## src/rtl/neander_alu_ctrl.sv

```systemverilog
// NEANDER-X ALU sequencing controller.
// Accepts one ALU operation per request over valid/ready and drives the ALU
// opcode and carry-in. For DIV/MOD it starts the external divider and waits
// for it, with a timeout. It issues the AC/Y write enables and owns C/Z/N.
module neander_alu_ctrl #(
   parameter int unsigned DIV_TIMEOUT = 15   // legal range 9..255
) (
   input  logic       clk,
   input  logic       rst_n,
   input  logic       req_valid_i,
   output logic       req_ready_o,
   input  logic [3:0] req_op_i,
   input  logic       abort_i,
   output logic [3:0] alu_op_o,
   output logic       alu_carry_in_o,
   input  logic [7:0] alu_result_i,
   input  logic [7:0] alu_mul_high_i,
   input  logic       alu_carry_out_i,
   output logic       div_start_o,
   input  logic       div_done_i,
   output logic       ac_we_o,
   output logic [7:0] ac_wdata_o,
   output logic       y_we_o,
   output logic [7:0] y_wdata_o,
   output logic       flag_c_o,
   output logic       flag_z_o,
   output logic       flag_n_o,
   output logic       done_o,
   output logic       err_o,
   output logic       busy_o
);

   // ALU opcode map
   localparam logic [3:0] OP_ADD = 4'b0000;
   localparam logic [3:0] OP_SUB = 4'b0001;
   localparam logic [3:0] OP_AND = 4'b0010;
   localparam logic [3:0] OP_OR  = 4'b0011;
   localparam logic [3:0] OP_XOR = 4'b0100;
   localparam logic [3:0] OP_NOT = 4'b0101;
   localparam logic [3:0] OP_SHL = 4'b0110;
   localparam logic [3:0] OP_SHR = 4'b0111;
   localparam logic [3:0] OP_NEG = 4'b1000;
   localparam logic [3:0] OP_MUL = 4'b1001;
   localparam logic [3:0] OP_DIV = 4'b1010;
   localparam logic [3:0] OP_MOD = 4'b1011;
   localparam logic [3:0] OP_ADC = 4'b1100;
   localparam logic [3:0] OP_SBC = 4'b1101;
   localparam logic [3:0] OP_ASR = 4'b1110;
   localparam logic [3:0] OP_ILL = 4'b1111;

   localparam logic [7:0] TMO_LAST = 8'(DIV_TIMEOUT - 1);

   typedef enum logic [1:0] {
      S_IDLE      = 2'd0,
      S_EXEC      = 2'd1,
      S_DIV_START = 2'd2,
      S_DIV_WAIT  = 2'd3
   } state_e;

   state_e     state_q;
   logic [3:0] alu_op_q;
   logic [7:0] cnt_q;
   logic       flag_c_q, flag_z_q, flag_n_q;

   logic accept, exec_act, wait_act, wb_exec, wb_div, tmo, carry_op;

   // Handshake, writeback and retirement decode; abort masks every effect
   always_comb begin
      req_ready_o = (state_q == S_IDLE) && !abort_i;
      accept      = req_valid_i && req_ready_o;
      exec_act    = (state_q == S_EXEC) && !abort_i;
      wait_act    = (state_q == S_DIV_WAIT) && !abort_i;
      wb_exec     = exec_act && (alu_op_q != OP_ILL);
      wb_div      = wait_act && div_done_i;
      // div_done has priority over the timeout in the same cycle
      tmo         = wait_act && !div_done_i && (cnt_q == TMO_LAST);
      carry_op    = !((alu_op_q == OP_AND) || (alu_op_q == OP_OR) ||
                      (alu_op_q == OP_XOR) || (alu_op_q == OP_NOT));
      ac_we_o     = wb_exec || wb_div;
      y_we_o      = (wb_exec && (alu_op_q == OP_MUL)) || wb_div;
      done_o      = exec_act || wb_div || tmo;
      err_o       = (exec_act && (alu_op_q == OP_ILL)) || tmo;
      div_start_o = (state_q == S_DIV_START);
      busy_o      = (state_q != S_IDLE);
   end

   assign alu_op_o       = alu_op_q;
   assign alu_carry_in_o = flag_c_q;
   assign ac_wdata_o     = alu_result_i;
   assign y_wdata_o      = alu_mul_high_i;
   assign flag_c_o       = flag_c_q;
   assign flag_z_o       = flag_z_q;
   assign flag_n_o       = flag_n_q;

   // Sequencer state, latched opcode, divider timeout counter and flags
   always_ff @(posedge clk or negedge rst_n) begin
      if (!rst_n) begin
         state_q  <= S_IDLE;
         alu_op_q <= 4'b0000;
         cnt_q    <= 8'd0;
         flag_c_q <= 1'b0;
         flag_z_q <= 1'b0;
         flag_n_q <= 1'b0;
      end else begin
         case (state_q)
            S_IDLE: begin
               if (accept) begin
                  alu_op_q <= req_op_i;
                  if ((req_op_i == OP_DIV) || (req_op_i == OP_MOD))
                     state_q <= S_DIV_START;
                  else
                     state_q <= S_EXEC;
               end
            end
            S_EXEC: state_q <= S_IDLE;
            S_DIV_START: begin
               cnt_q   <= 8'd0;
               state_q <= abort_i ? S_IDLE : S_DIV_WAIT;
            end
            S_DIV_WAIT: begin
               cnt_q <= cnt_q + 8'd1;
               if (abort_i || wb_div || tmo)
                  state_q <= S_IDLE;
            end
            default: state_q <= S_IDLE;
         endcase

         // Flags change only on the edge closing a writeback or timeout
         if (ac_we_o) begin
            flag_z_q <= (alu_result_i == 8'h00);
            flag_n_q <= alu_result_i[7];
            if (carry_op)
               flag_c_q <= alu_carry_out_i;
         end
         if (tmo)
            flag_c_q <= 1'b1;
      end
   end

   // Opcodes named only for documentation of the map
   logic unused_ops;
   assign unused_ops = ^{OP_ADD, OP_SUB, OP_SHL, OP_SHR, OP_NEG, OP_ADC,
                         OP_SBC, OP_ASR};

endmodule

```

## config.mk

```make
export PLATFORM = ihp-sg13g2
export DESIGN_NAME = neander_alu_ctrl
export DESIGN_NICKNAME = d
export VERILOG_FILES = /design/src/rtl/neander_alu_ctrl.sv
export SDC_FILE = /design/constraint.sdc
export NUM_CORES = 1
export LEC_CHECK = 0
export BUFFER_PORTS_ARGS = -buffer_cell sg13g2_buf_2
export CAP_MARGIN = 30
export CORE_MARGIN = 22
export CORE_UTILIZATION = 47
export DETAILED_ROUTE_END_ITERATION = 12
export GPL_ROUTABILITY_DRIVEN = 0
export PLACE_DENSITY = 0.79
export SETUP_SLACK_MARGIN = 0.3
export SLEW_MARGIN = 10
export SYNTH_ARGS = -nofsm -noshare
export SYNTH_HDL_FRONTEND = slang
export SYNTH_SLANG_ARGS = --single-unit
export TNS_END_PERCENT = 50
```

## constraint.sdc

```tcl
create_clock -name clk -period 1.25 [get_ports clk]
set_input_delay 0.1875 -clock clk [delete_from_list [all_inputs] [get_ports clk]]
set_output_delay 0.1875 -clock clk [all_outputs]
set_load 0.03 [all_outputs]
```

# [After elaboration in Yosys (flattened, before gate mapping)]
# Index checks and enable logic that the tools add are counted.
[word_totals] output_inout_bits=31 in_bits=26 elab_cells=63 reg_bits=17
[op_classes] reduce_logical=31 eq_ne=16 addsub=1 n_mux=9
[ops] operator="$eq A4 B4 Y1 const B" count=4
[ops] operator="$pmux W8 S2" count=1
[ops] operator="$logic_or A1 B1 Y1" count=11
[ops] operator="$logic_and A1 B1 Y1" count=10
[ops] operator="$add A8 B1 Y8 const B" count=1
[ops] operator="$eq A4 B2 Y1 const B" count=2
[ops] operator="$eq A4 B3 Y1 const B" count=2
[ops] operator="$eq A8 B4 Y1 const B" count=1
[ops] operator="$logic_not A8 Y1" count=1
[ops] operator="$mux W2" count=4
[ops] operator="$pmux W2 S4" count=1
[ops] operator="$reduce_and A2 Y1" count=3
[ops] operator="$reduce_bool A2 Y1" count=3
[ops] operator="$eq A2 B2 Y1 const B" count=2
[ops] operator="$ne A2 B2 Y1 const B" count=2
[ops] operator="$ne A4 B4 Y1 const B" count=1
[ops] operator="$mux W1" count=3
[ops] operator="$eq A2 B1 Y1 const B" count=1
[ops] operator="$logic_not A1 Y1" count=2
[ops] operator="$logic_not A2 Y1" count=1
[ops] operator="$ne A2 B1 Y1 const B" count=1

# [Logic depth before layout (Yosys ltp)]
# Gate-level depths: netlist (run 1).
[logic_depth] word_depth=7 ltp_mapped=5 depth_no_buf=4

# [Least setup slack after synthesis (run 1)]
# OpenSTA, ideal clock, no wires.
[synth_path] kind="register -> output" start="register cnt_q[0]" end="output err_o" arrival_time_ns=0.839 path_buffers=0 path_stages_with_launch=5 setup_slack_ns=0.224 required_ns=1.062 path_cell_list="dfrbpq_1 > nor4_2 > nand4_1 > or4_1 > o21ai_1"
[synth_between] elab_chain_len=3
[synth_lines] item="start: declaration" line_no="62" text="logic [7:0] cnt_q;"
[synth_lines] item="start signal: assignment" line_no="121" text="cnt_q <= cnt_q + 8'd1;"
[synth_lines] item="$eq A8 B4 Y1" line_no="76" text="tmo = wait_act && !div_done_i && (cnt_q == TMO_LAST);"
[synth_lines] item="$logic_and A1 B1 Y1" line_no="76"
[synth_lines] item="$logic_or A1 B1 Y1" line_no="82" text="err_o = (exec_act && (alu_op_q == OP_ILL)) || tmo;"
[synth_lines] item="end: declaration" line_no="29" text="output logic err_o,"
# Every way passes these cells.

# [Final worst setup path (run 1)]
# Ends and elaborated chain as after synthesis.

==> flow_metrics.tcl, run 1 <==
set metrics [dict create \
    crit_path_top_delay_cell "or4_1" \
    metal4_usage_pct 0.0439 \
    leakagePower_nw 95.7 \
    setup_ws_ns -0.116 \
    criticalPathCategory "reg -> out" \
    row_count 16 \
    fmax_ghz 0.732 \
    grt_use_metal2_pct 16.6 \
    layout_common_cells "41 x buf_2, 26 x buf_1, 12 x dfrbpq_2, 10 x inv_1, 10 x buf_8" \
    powerDensity_nw_per_um2 530 \
    fin_crit_sh_pct 109 \
    yosysTopAreaCell "dfrbpq_1" \
    avgViaCountPerCell 5.90 \
    crit_chain "nor4_2 -> nand4_1 -> or4_1 -> o21ai_1 -> buf_2" \
    die_x_um 107 \
    hold_path.class "in -> reg" \
    min-delay-start "req_op_i[0]" \
    setup_tns_ns -0.180 \
    drt-initial-drc-count 84 \
    synth.area.top_cells "dfrbpq_1 44%, mux2_1 8.7%, buf_1 6.6%, o21ai_1 3.9%, nand2_1 3.5%" \
    die_area_um2 11500 \
    hold_buffers 0 \
    worstPathArrival_ns 1.18 \
    dp.final_hpwl_mm 3.40 \
    clk_pin_slew_ns 0.06 \
    min_to "alu_op_o[0]$_DFFE_PN0P_" \
    numCtsBuffers 5 \
    crit_family "simple AND/OR/NAND/NOR gates" \
    overflow 0 \
    grt_pass1_vias 1034 \
    ys_types 33 \
    critical_path_buf_inv_count 1 \
    final_cell_count_no_fill 184 \
    drive_above_1_share_pct 44.0 \
    slew_headroom_pct 90.7 \
    utilization_pct 71.3 \
    synth_top_area_share_pct 44.3 \
    rsz0062_at_grt "yes" \
    start_util_pct 49.4 \
    intPower_mw 1.07 \
    root_buffer "buf_2" \
    violations "negative setup slack" \
    min_path_cells 2 \
    post_drt_wl_per_cell_um 27.5 \
    startpoint_type "flop" \
    p_switching_mw 0.366 \
    critPathCaptureType "output port" \
    fillerInstances 157 \
    num_vias 1086 \
    r2r_end "alu_carry_in_o$_DFFE_PN0P_" \
    critical_path.max_fanout 3 \
    die_h_um 107 \
    seq_power_share_pct 59.1 \
    synth_fp_nets 146 \
    antenna_found_initial 0 \
    taps 0 \
    vdd_ir_drop_max_uv 3620 \
    syn_avg_cell_area_um2 15.7 \
    worst-r2r-setup-slack_ns 0.14 \
    place_inst 149 \
    syn_area_um2 1880 \
    worstPathRequired_ns 1.06 \
    grt_pass1_wl_mm 7.02 \
    post_dp_cell_area_um2 2140 \
    syn2layout_area_growth_pct 44.3 \
    portBuffers 40 \
    fin_skew_ns 0.0102 \
    yosys_warnings 1 \
    grt_max_degree 9 \
    wl_metal3_mm 2.09 \
    clockPowerShare_pct 15.5 \
    grt_busiest_layer "Metal2" \
    synth-seq-cells 17 \
    n_antenna_cell 0 \
    first_pass_iters 4 \
    synth-seq-area-share_pct 44.3 \
    grt_use_total_pct 5.81 \
    swShare_pct 25.4 \
    worst_slew_pin_slew_ns 0.233 \
    p_comb_share_pct 25.4 \
    worstSkewPairLatency_ns 0.20 \
    layout.cells.most_common "buf_2" \
    wl_metal4_um 138 \
    layout.nets 209 \
    slowest_delay_ns 0.23 \
    ios 57 \
    r2r_cells 8 \
    drc 0 \
    htree_levels 2 \
    numClockSinks 17 \
    cts_tree "built" \
    grtUsagemetal3_pct 7.77 \
    drv_cap 0 \
    maxSlewViolCount 0 \
    drv_fanout 0 \
    wl_mm 5.07 \
    final_cell_area_um2 2710 \
    synthCells 120 \
    ant_nets 0 \
    period_minus_slack_ns 1.37 \
    core_um2 3800 \
    cts_max_path_buffers 2 \
    r2r-start "alu_op_o[2]$_DFFE_PN0P_" \
    wl_metal2_mm 2.84 \
    finalSetupViolCount 2 \
    finalHoldViolCount 0 \
    status "finished, violations left" \
]
==> through the flow <==
stage	total power [mW]	worst slack (ns)	hold slack [ns]
final	1.44	-0.116	0.181
after global routing	1.49	-0.185	0.170
after CTS	1.38	-0.0265	0.179
after detailed placement	1.13	0.158	0.309
after global placement	1.12	0.168	0.311
after floorplan	1.04	0.246	0.285
==> cell type report <==
cell class	count	area, um^2	share of cell area, %
clock inverter	3	16.3	0.602
inverter	8	56.2	2.07
multi-input combinational	76	884	32.6
sequential	17	855	31.5
timing repair buffer	75	856	31.6
clock buffer	5	45.4	1.67
==> worst max-delay path by stage <==
| stage | startpoint | endpoint | slack (ns) | cells after the start |
|---|---|---|---|---|
| 2_1_floorplan | cnt_q[0]$_DFFE_PN0P_ | err_o | 0.25 | 4 |
| 3_3_place_gp | cnt_q[4]$_DFFE_PN0P_ | err_o | 0.17 | 5 |
| 3_5_place_dp | cnt_q[4]$_DFFE_PN0P_ | err_o | 0.16 | 5 |
| 4_1_cts | cnt_q[0]$_DFFE_PN0P_ | err_o | -0.03 | 5 |
| 5_1_grt | cnt_q[0]$_DFFE_PN0P_ | err_o | -0.19 | 5 |
| 6_report | cnt_q[0]$_DFFE_PN0P_ | err_o | -0.12 | 5 |
==> power by group through the flow <==
stage | registers (mW) | logic [mW] | clock network (mW)
after CTS | 0.846 | 0.308 | 0.223
final | 0.850 | 0.365 | 0.223
after global placement | 0.853 | 0.271 | 0
after detailed placement | 0.857 | 0.276 | 0
after floorplan | 0.899 | 0.141 | 0
after global routing | 0.855 | 0.390 | 0.244
==> registers in the layout (all words and copies together), names as in the netlist <==
| register | count |
|---|---|
| state_q | 2 |
| cnt_q | 8 |
| alu_carry_in_o | 1 |
| alu_op_o | 4 |
| flag_n_o | 1 |
| flag_z_o | 1 |
==> layer usage <==
layer | share of wire [%] | vias up
Metal4 | 2.7 | 0
Metal2 | 56 | 515
Metal5 | 0 | -
Metal3 | 41 | 33
Metal1 | - | 538
==> cell families after synthesis <==
| kind of cell | share of synthesized area, % |
|---|---|
| and+or+nand+nor | 24.2 |
| xor gates and xnor gates | 0.772 |
| AOI/OAI and AO/OA | 9.94 |
| muxes | 9.75 |
| buffers and inverters | 11.0 |
| DFF | 44.3 |
==> synth_stat cells <==
cell type  instances
a21oi_1            3
a221oi_1           1
o21ai_1            8
or4_1              1
nand2b_1           3
buf_8              1
a22oi_1            2
and2_1             2
dfrbpq_1          17
nor3_1             2
nand3_1            5
nor4_2             1
nand4_1            3
nor2b_2            1
mux2_2             1
inv_1              7
nor2_1             5
nand2_1            9
buf_4              1
nand3b_1           1
nor2_2             1
a21o_1             4
mux2_1             9
or3_1              1
buf_1             17
and3_1             1
and4_2             1
inv_2              1
nor2b_1            4
nor4_1             3
or2_1              2
xor2_1             1
nand2_2            1
==> timing repair <==
action,in CTS,in global routing
endpoints found under the setup margin,19,20
setup buffers,14,13
pin swaps,3,11
gates resized for setup,21,30
(Power assumes the default switching activity.)
==> run 2: changes to the inputs <==
--- a/config.mk
+++ b/config.mk
@@ -11,7 +11,7 @@
 export CORE_UTILIZATION = 47
 export DETAILED_ROUTE_END_ITERATION = 12
 export GPL_ROUTABILITY_DRIVEN = 0
-export PLACE_DENSITY = 0.79
+export PLACE_DENSITY_LB_ADDON = 0.25
 export SETUP_SLACK_MARGIN = 0.3
 export SLEW_MARGIN = 10
 export SYNTH_ARGS = -nofsm -noshare
==> constraint.sdc (replaced) <==
create_clock -name clk -period 1.3 [get_ports clk]
set_input_delay 0.195 -clock clk [delete_from_list [all_inputs] [get_ports clk]]
set_output_delay 0.195 -clock clk [all_outputs]
set_load 0.03 [all_outputs]
==> flow_metrics.tcl, run 2 (synthesized netlist as in run 1, its figures left out) <==
set metrics [dict create \
    status "finished, violations left" \
    violations "negative setup slack" \
    start_util_pct 49.4 \
    n_antenna_cell 0 \
    critical_path_buf_inv_count 2 \
    core_um2 3800 \
    root_buffer "buf_2" \
    drc 0 \
    die_area_um2 11500 \
    setup_tns_ns -0.138 \
    worstPathArrival_ns 1.19 \
    period_minus_slack_ns 1.38 \
    layout.nets 206 \
    grt_pass1_vias 1050 \
    taps 0 \
    setup_ws_ns -0.0810 \
    finalHoldViolCount 0 \
    timing.hold.ws_ns 0.171 \
    grt_busiest_layer "Metal2" \
    largest_register_ffs 8 \
    overflow 0 \
    hold_path.class "in -> async" \
    endpoint "done_o" \
    hold_buffers 0 \
    worst-path-stages 6 \
    worst-r2r-setup-slack_ns 0.20 \
    grtUsagemetal3_pct 8.55 \
    die_h_um 107 \
    die_x_um 107 \
    vdd_ir_drop_max_uv 4050 \
    num_vias 1053 \
    portBuffers 40 \
    fin_skew_ns 0.00429 \
    drv_fanout 0 \
    ios 57 \
    top_register "cnt_q" \
    slowest_delay_ns 0.22 \
    htree_levels 2 \
    syn2layout_area_growth_pct 40.8 \
    finalSetupViolCount 2 \
    crit_path_top_delay_cell "or4_1" \
    ant_nets 0 \
    layout_common_cells "42 x buf_2, 22 x buf_1, 11 x buf_8, 10 x inv_1" \
    avgViaCountPerCell 5.82 \
    grt_pass1_wl_mm 6.93 \
    crit_chain "nor4_2 -> nand4_1 -> or4_1 -> buf_1 -> nand2_2 -> buf_8" \
    drv_cap 0 \
    row_count 16 \
    first_pass_iters 4 \
    slew_headroom_pct 90.5 \
    startpoint_type "flop" \
    numClockSinks 17 \
    wl_mm 4.88 \
    layout.cells.most_common "buf_2" \
    worst_slew_pin_slew_ns 0.237 \
    maxSlewViolCount 0 \
    place_inst 148 \
    powerDensity_nw_per_um2 523 \
    drt-initial-drc-count 66 \
    cts_tree "built" \
    post_drt_wl_per_cell_um 27.0 \
    startpoint "cnt_q[5]$_DFFE_PN0P_" \
    criticalPathCategory "reg -> out" \
    antenna_found_initial 0 \
    critPathCaptureType "output port" \
    crit_family "simple AND/OR/NAND/NOR gates" \
    fmax_ghz 0.724 \
    cts_max_path_buffers 2 \
    drive_above_1_share_pct 43.1 \
    rsz0062_at_grt "yes" \
    dp.final_hpwl_mm 3.37 \
    grt_max_degree 9 \
    final_cell_count_no_fill 181 \
    r2r_cells 6 \
    worstPathRequired_ns 1.11 \
    leakagePower_nw 95.1 \
    grt_use_metal2_pct 15.7 \
    r2r_end "alu_carry_in_o$_DFFE_PN0P_" \
    numCtsBuffers 5 \
    fin_crit_sh_pct 106 \
    total_power_mw 1.38 \
    worstSkewPairLatency_ns 0.19 \
    clk_pin_slew_ns 0.06 \
    critical_path.max_fanout 2 \
    metal4_usage_pct 0.176 \
    grt_use_total_pct 5.85 \
    r2r-start "cnt_q[5]$_DFFE_PN0P_" \
]
[run 2: worst min path at each step]
stage                               startpoint  cells after the start                         end  slack (ns)
final                                    rst_n                      1        cnt_q[0]$_DFFE_PN0P_        0.17
after global routing                     rst_n                      1        cnt_q[0]$_DFFE_PN0P_        0.14
after CTS                                rst_n                      1        cnt_q[0]$_DFFE_PN0P_        0.16
after global placement    flag_n_o$_DFFE_PN0P_                      1        flag_n_o$_DFFE_PN0P_        0.31
after detailed placement  flag_z_o$_DFFE_PN0P_                      1        flag_z_o$_DFFE_PN0P_        0.31
after floorplan                          rst_n                      0  alu_carry_in_o$_DFFE_PN0P_        0.29
[run 2: final cells by class]
class | instances | area [um^2]
fill | 184 | 1160
multi-input combinational | 76 | 876
sequential | 17 | 849
timing repair buffer | 72 | 815
clock buffer | 5 | 45.4
inverter | 8 | 45.4
clock inverter | 3 | 16.3
[run 2: per-layer routing]
metal / up-vias / wire [um]
Metal5: - / 0
Metal4: 0 / 236
Metal3: 48 / 1850
Metal2: 474 / 2800
Metal1: 531 / -
[run 2: worst register-to-register path: stages (launching register included)]
cell	delay, ns
dfrbpq_2	0.21
nor4_2	0.16
nand4_1	0.20
or4_1	0.22
buf_1	0.09
buf_1	0.07
o21ai_1	0.03
[run 2: repair_timing]
action	4_1_cts	5_1_grt
endpoints found under the setup margin	13	12
endpoints found under the hold margin	0	0
gates resized for setup	26	17
pin swaps	7	13
setup buffers	21	4
[run 2: per-stage QoR]
step | instance area [um^2] | util, % | setup slack, ns
final | 2650 | 69.6 | -0.0810
after global routing | 2650 | 69.6 | -0.136
after CTS | 2490 | 65.5 | -0.0131
after detailed placement | 2140 | 56.2 | 0.169
after global placement | 2140 | 56.2 | 0.181
after floorplan | 1880 | - | 0.289
[run 2: power breakdown]
part           internal [mW]  switching (mW)
combinational          0.172           0.187
sequential             0.784          0.0322
clock                 0.0833           0.125
total                   1.04           0.345
==> run 3: changes to the inputs <==
--- a/config.mk
+++ b/config.mk
@@ -7,9 +7,9 @@
 export LEC_CHECK = 0
 export BUFFER_PORTS_ARGS = -buffer_cell sg13g2_buf_2
 export CAP_MARGIN = 30
-export CORE_MARGIN = 22
-export CORE_UTILIZATION = 47
+export CORE_AREA = 22 22 85 88
 export DETAILED_ROUTE_END_ITERATION = 12
+export DIE_AREA = 0 0 107 110
 export GPL_ROUTABILITY_DRIVEN = 0
 export PLACE_DENSITY_LB_ADDON = 0.25
 export SETUP_SLACK_MARGIN = 0.3
==> constraint.sdc (replaced) <==
create_clock -name clk -period 1.65 [get_ports clk]
set_input_delay 0.2475 -clock clk [delete_from_list [all_inputs] [get_ports clk]]
set_output_delay 0.2475 -clock clk [all_outputs]
set_load 0.03 [all_outputs]
==> flow_metrics.tcl, run 3 (synthesized netlist as in run 1, its figures left out) <==
set metrics [dict create \
    drc 0 \
    row_count 17 \
    setup_tns_ns 0 \
    taps 0 \
    status "complete, no violations" \
    drv_fanout 0 \
    p_comb_share_pct 20.7 \
    top_register "cnt_q" \
    grt_max_degree 9 \
    cts_max_path_buffers 2 \
    post_drt_wl_per_cell_um 25.0 \
    ant_nets 0 \
    drt-initial-drc-count 25 \
    critPathCaptureType "output port" \
    syn2layout_area_growth_pct 19.6 \
    fillerInstances 241 \
    worst_slew_pin_slew_ns 0.227 \
    worstPathArrival_ns 1.11 \
    drv_cap 0 \
    worstSkewPairLatency_ns 0.19 \
    slew_headroom_pct 90.9 \
    utilization_pct 55.6 \
    overflow 0 \
    rsz0062_at_grt "yes" \
    vdd_ir_drop_max_uv 3230 \
    root_buffer "buf_2" \
    layout_common_cells "45 x buf_2, 14 x dfrbpq_1, 10 x inv_1, 10 x buf_1, 9 x mux2_1" \
    period_minus_slack_ns 1.36 \
    intPower_mw 0.763 \
    n_antenna_cell 0 \
    finalHoldViolCount 0 \
    die_area_um2 11800 \
    crit_path_top_delay_cell "dfrbpq_2" \
    fin_crit_sh_pct 82.4 \
    leakagePower_nw 122 \
    crit_family "simple AND/OR/NAND/NOR gates" \
    dp.final_hpwl_mm 3.22 \
    grt_pass1_vias 946 \
    crit_chain "nor4_2 -> nand4_1 -> or4_1 -> buf_2 -> nand2_2 -> buf_8" \
    maxSlewViolCount 0 \
    layout.nets 185 \
    worstPathRequired_ns 1.40 \
    first_pass_iters 4 \
    criticalPathCategory "reg -> out" \
    dp_slack_ns 0.428 \
    slowest_delay_ns 0.21 \
    largest_register_ffs 8 \
    fmax_ghz 0.736 \
    layout.cells.most_common "buf_2" \
    cts_tree "built" \
    antenna_found_initial 0 \
    avgViaCountPerCell 5.51 \
    start_util_pct 46.5 \
    drive_above_1_share_pct 35.6 \
    total_power_mw 1.01 \
    finalSetupViolCount 0 \
    fin_skew_ns 0.00584 \
    critical_path_buf_inv_count 2 \
    hold_buffers 0 \
    ios 57 \
    swShare_pct 24.6 \
    seq_power_share_pct 63.2 \
    core_um2 4040 \
    die_h_um 110 \
    setup_ws_ns 0.290 \
    powerDensity_nw_per_um2 450 \
    critical_path.max_fanout 5 \
    wl_mm 4.00 \
    num_vias 881 \
    clockPowerShare_pct 16.1 \
    numClockSinks 17 \
    htree_levels 2 \
    grt_pass1_wl_mm 6.18 \
    die_x_um 107 \
    portBuffers 40 \
    hold_path.class "in -> async" \
    startpoint_type "flop" \
    numCtsBuffers 5 \
    clk_pin_slew_ns 0.06 \
    grt_use_total_pct 4.92 \
    p_switching_mw 0.249 \
]
run 3: final timing paths:
path	end	cells after the start	slack, ns	startpoint
setup / recovery	done_o	6	0.29	cnt_q[4]$_DFFE_PN0P_
hold / removal	state_q[1]$_DFFE_PN0P_	1	0.24	rst_n
setup reg to reg	cnt_q[7]$_DFFE_PN0P_	5	0.64	cnt_q[0]$_DFFE_PN0P_
hold reg to reg	flag_n_o$_DFFE_PN0P_	1	0.32	flag_n_o$_DFFE_PN0P_
max in group asynchronous	flag_n_o$_DFFE_PN0P_	2	1.11	rst_n
min in group clk	alu_op_o[0]$_DFFE_PN0P_	2	0.25	req_op_i[0]
run 3: cell type report:
| class | instances | area (um^2) | share of cell area (%) |
|---|---|---|---|
| Multi-Input combinational cell | 76 | 844 | 37.5 |
| Sequential cell | 17 | 838 | 37.3 |
| Timing Repair Buffer | 51 | 459 | 20.4 |
| Clock buffer | 5 | 45.4 | 2.02 |
| Inverter | 8 | 45.4 | 2.02 |
| Clock inverter | 3 | 16.3 | 0.726 |
run 3: power groups by stage:
stage / Combinational, mW / Sequential (mW) / Clock, mW
global placement: 0.198 / 0.649 / 0
floorplan: 0.107 / 0.679 / 0
detailed placement: 0.201 / 0.652 / 0
CTS: 0.203 / 0.643 / 0.169
global route: 0.227 / 0.645 / 0.184
finish: 0.209 / 0.640 / 0.163
run 3: metal layers:
metal | wire (um) | global-route usage (%) | vias to the layer above | share of wire, %
Metal1 | - | - | 489 | -
Metal2 | 2220 | 12.3 | 390 | 55
Metal3 | 1770 | 7.80 | 2 | 44
Metal4 | 5 | 0 | 0 | 0.12
Metal5 | 0 | 0 | - | 0
run 3: repair_timing:
item | CTS | global route
endpoints found under the hold margin | 0 | 0
setup buffers | 0 | 5
endpoints found under the setup margin | 2 | 4
pin swaps | 1 | 1
resized for setup | 3 | 4
run 3: metrics by stage:
stage                     instances  hold slack [ns]  cell area [um^2]
after floorplan                 120            0.296              1880
after global placement          147            0.308              2120
after detailed placement        147            0.310              2120
after CTS                       155            0.234              2190
after global routing            160            0.226              2250
final                           160            0.244              2250
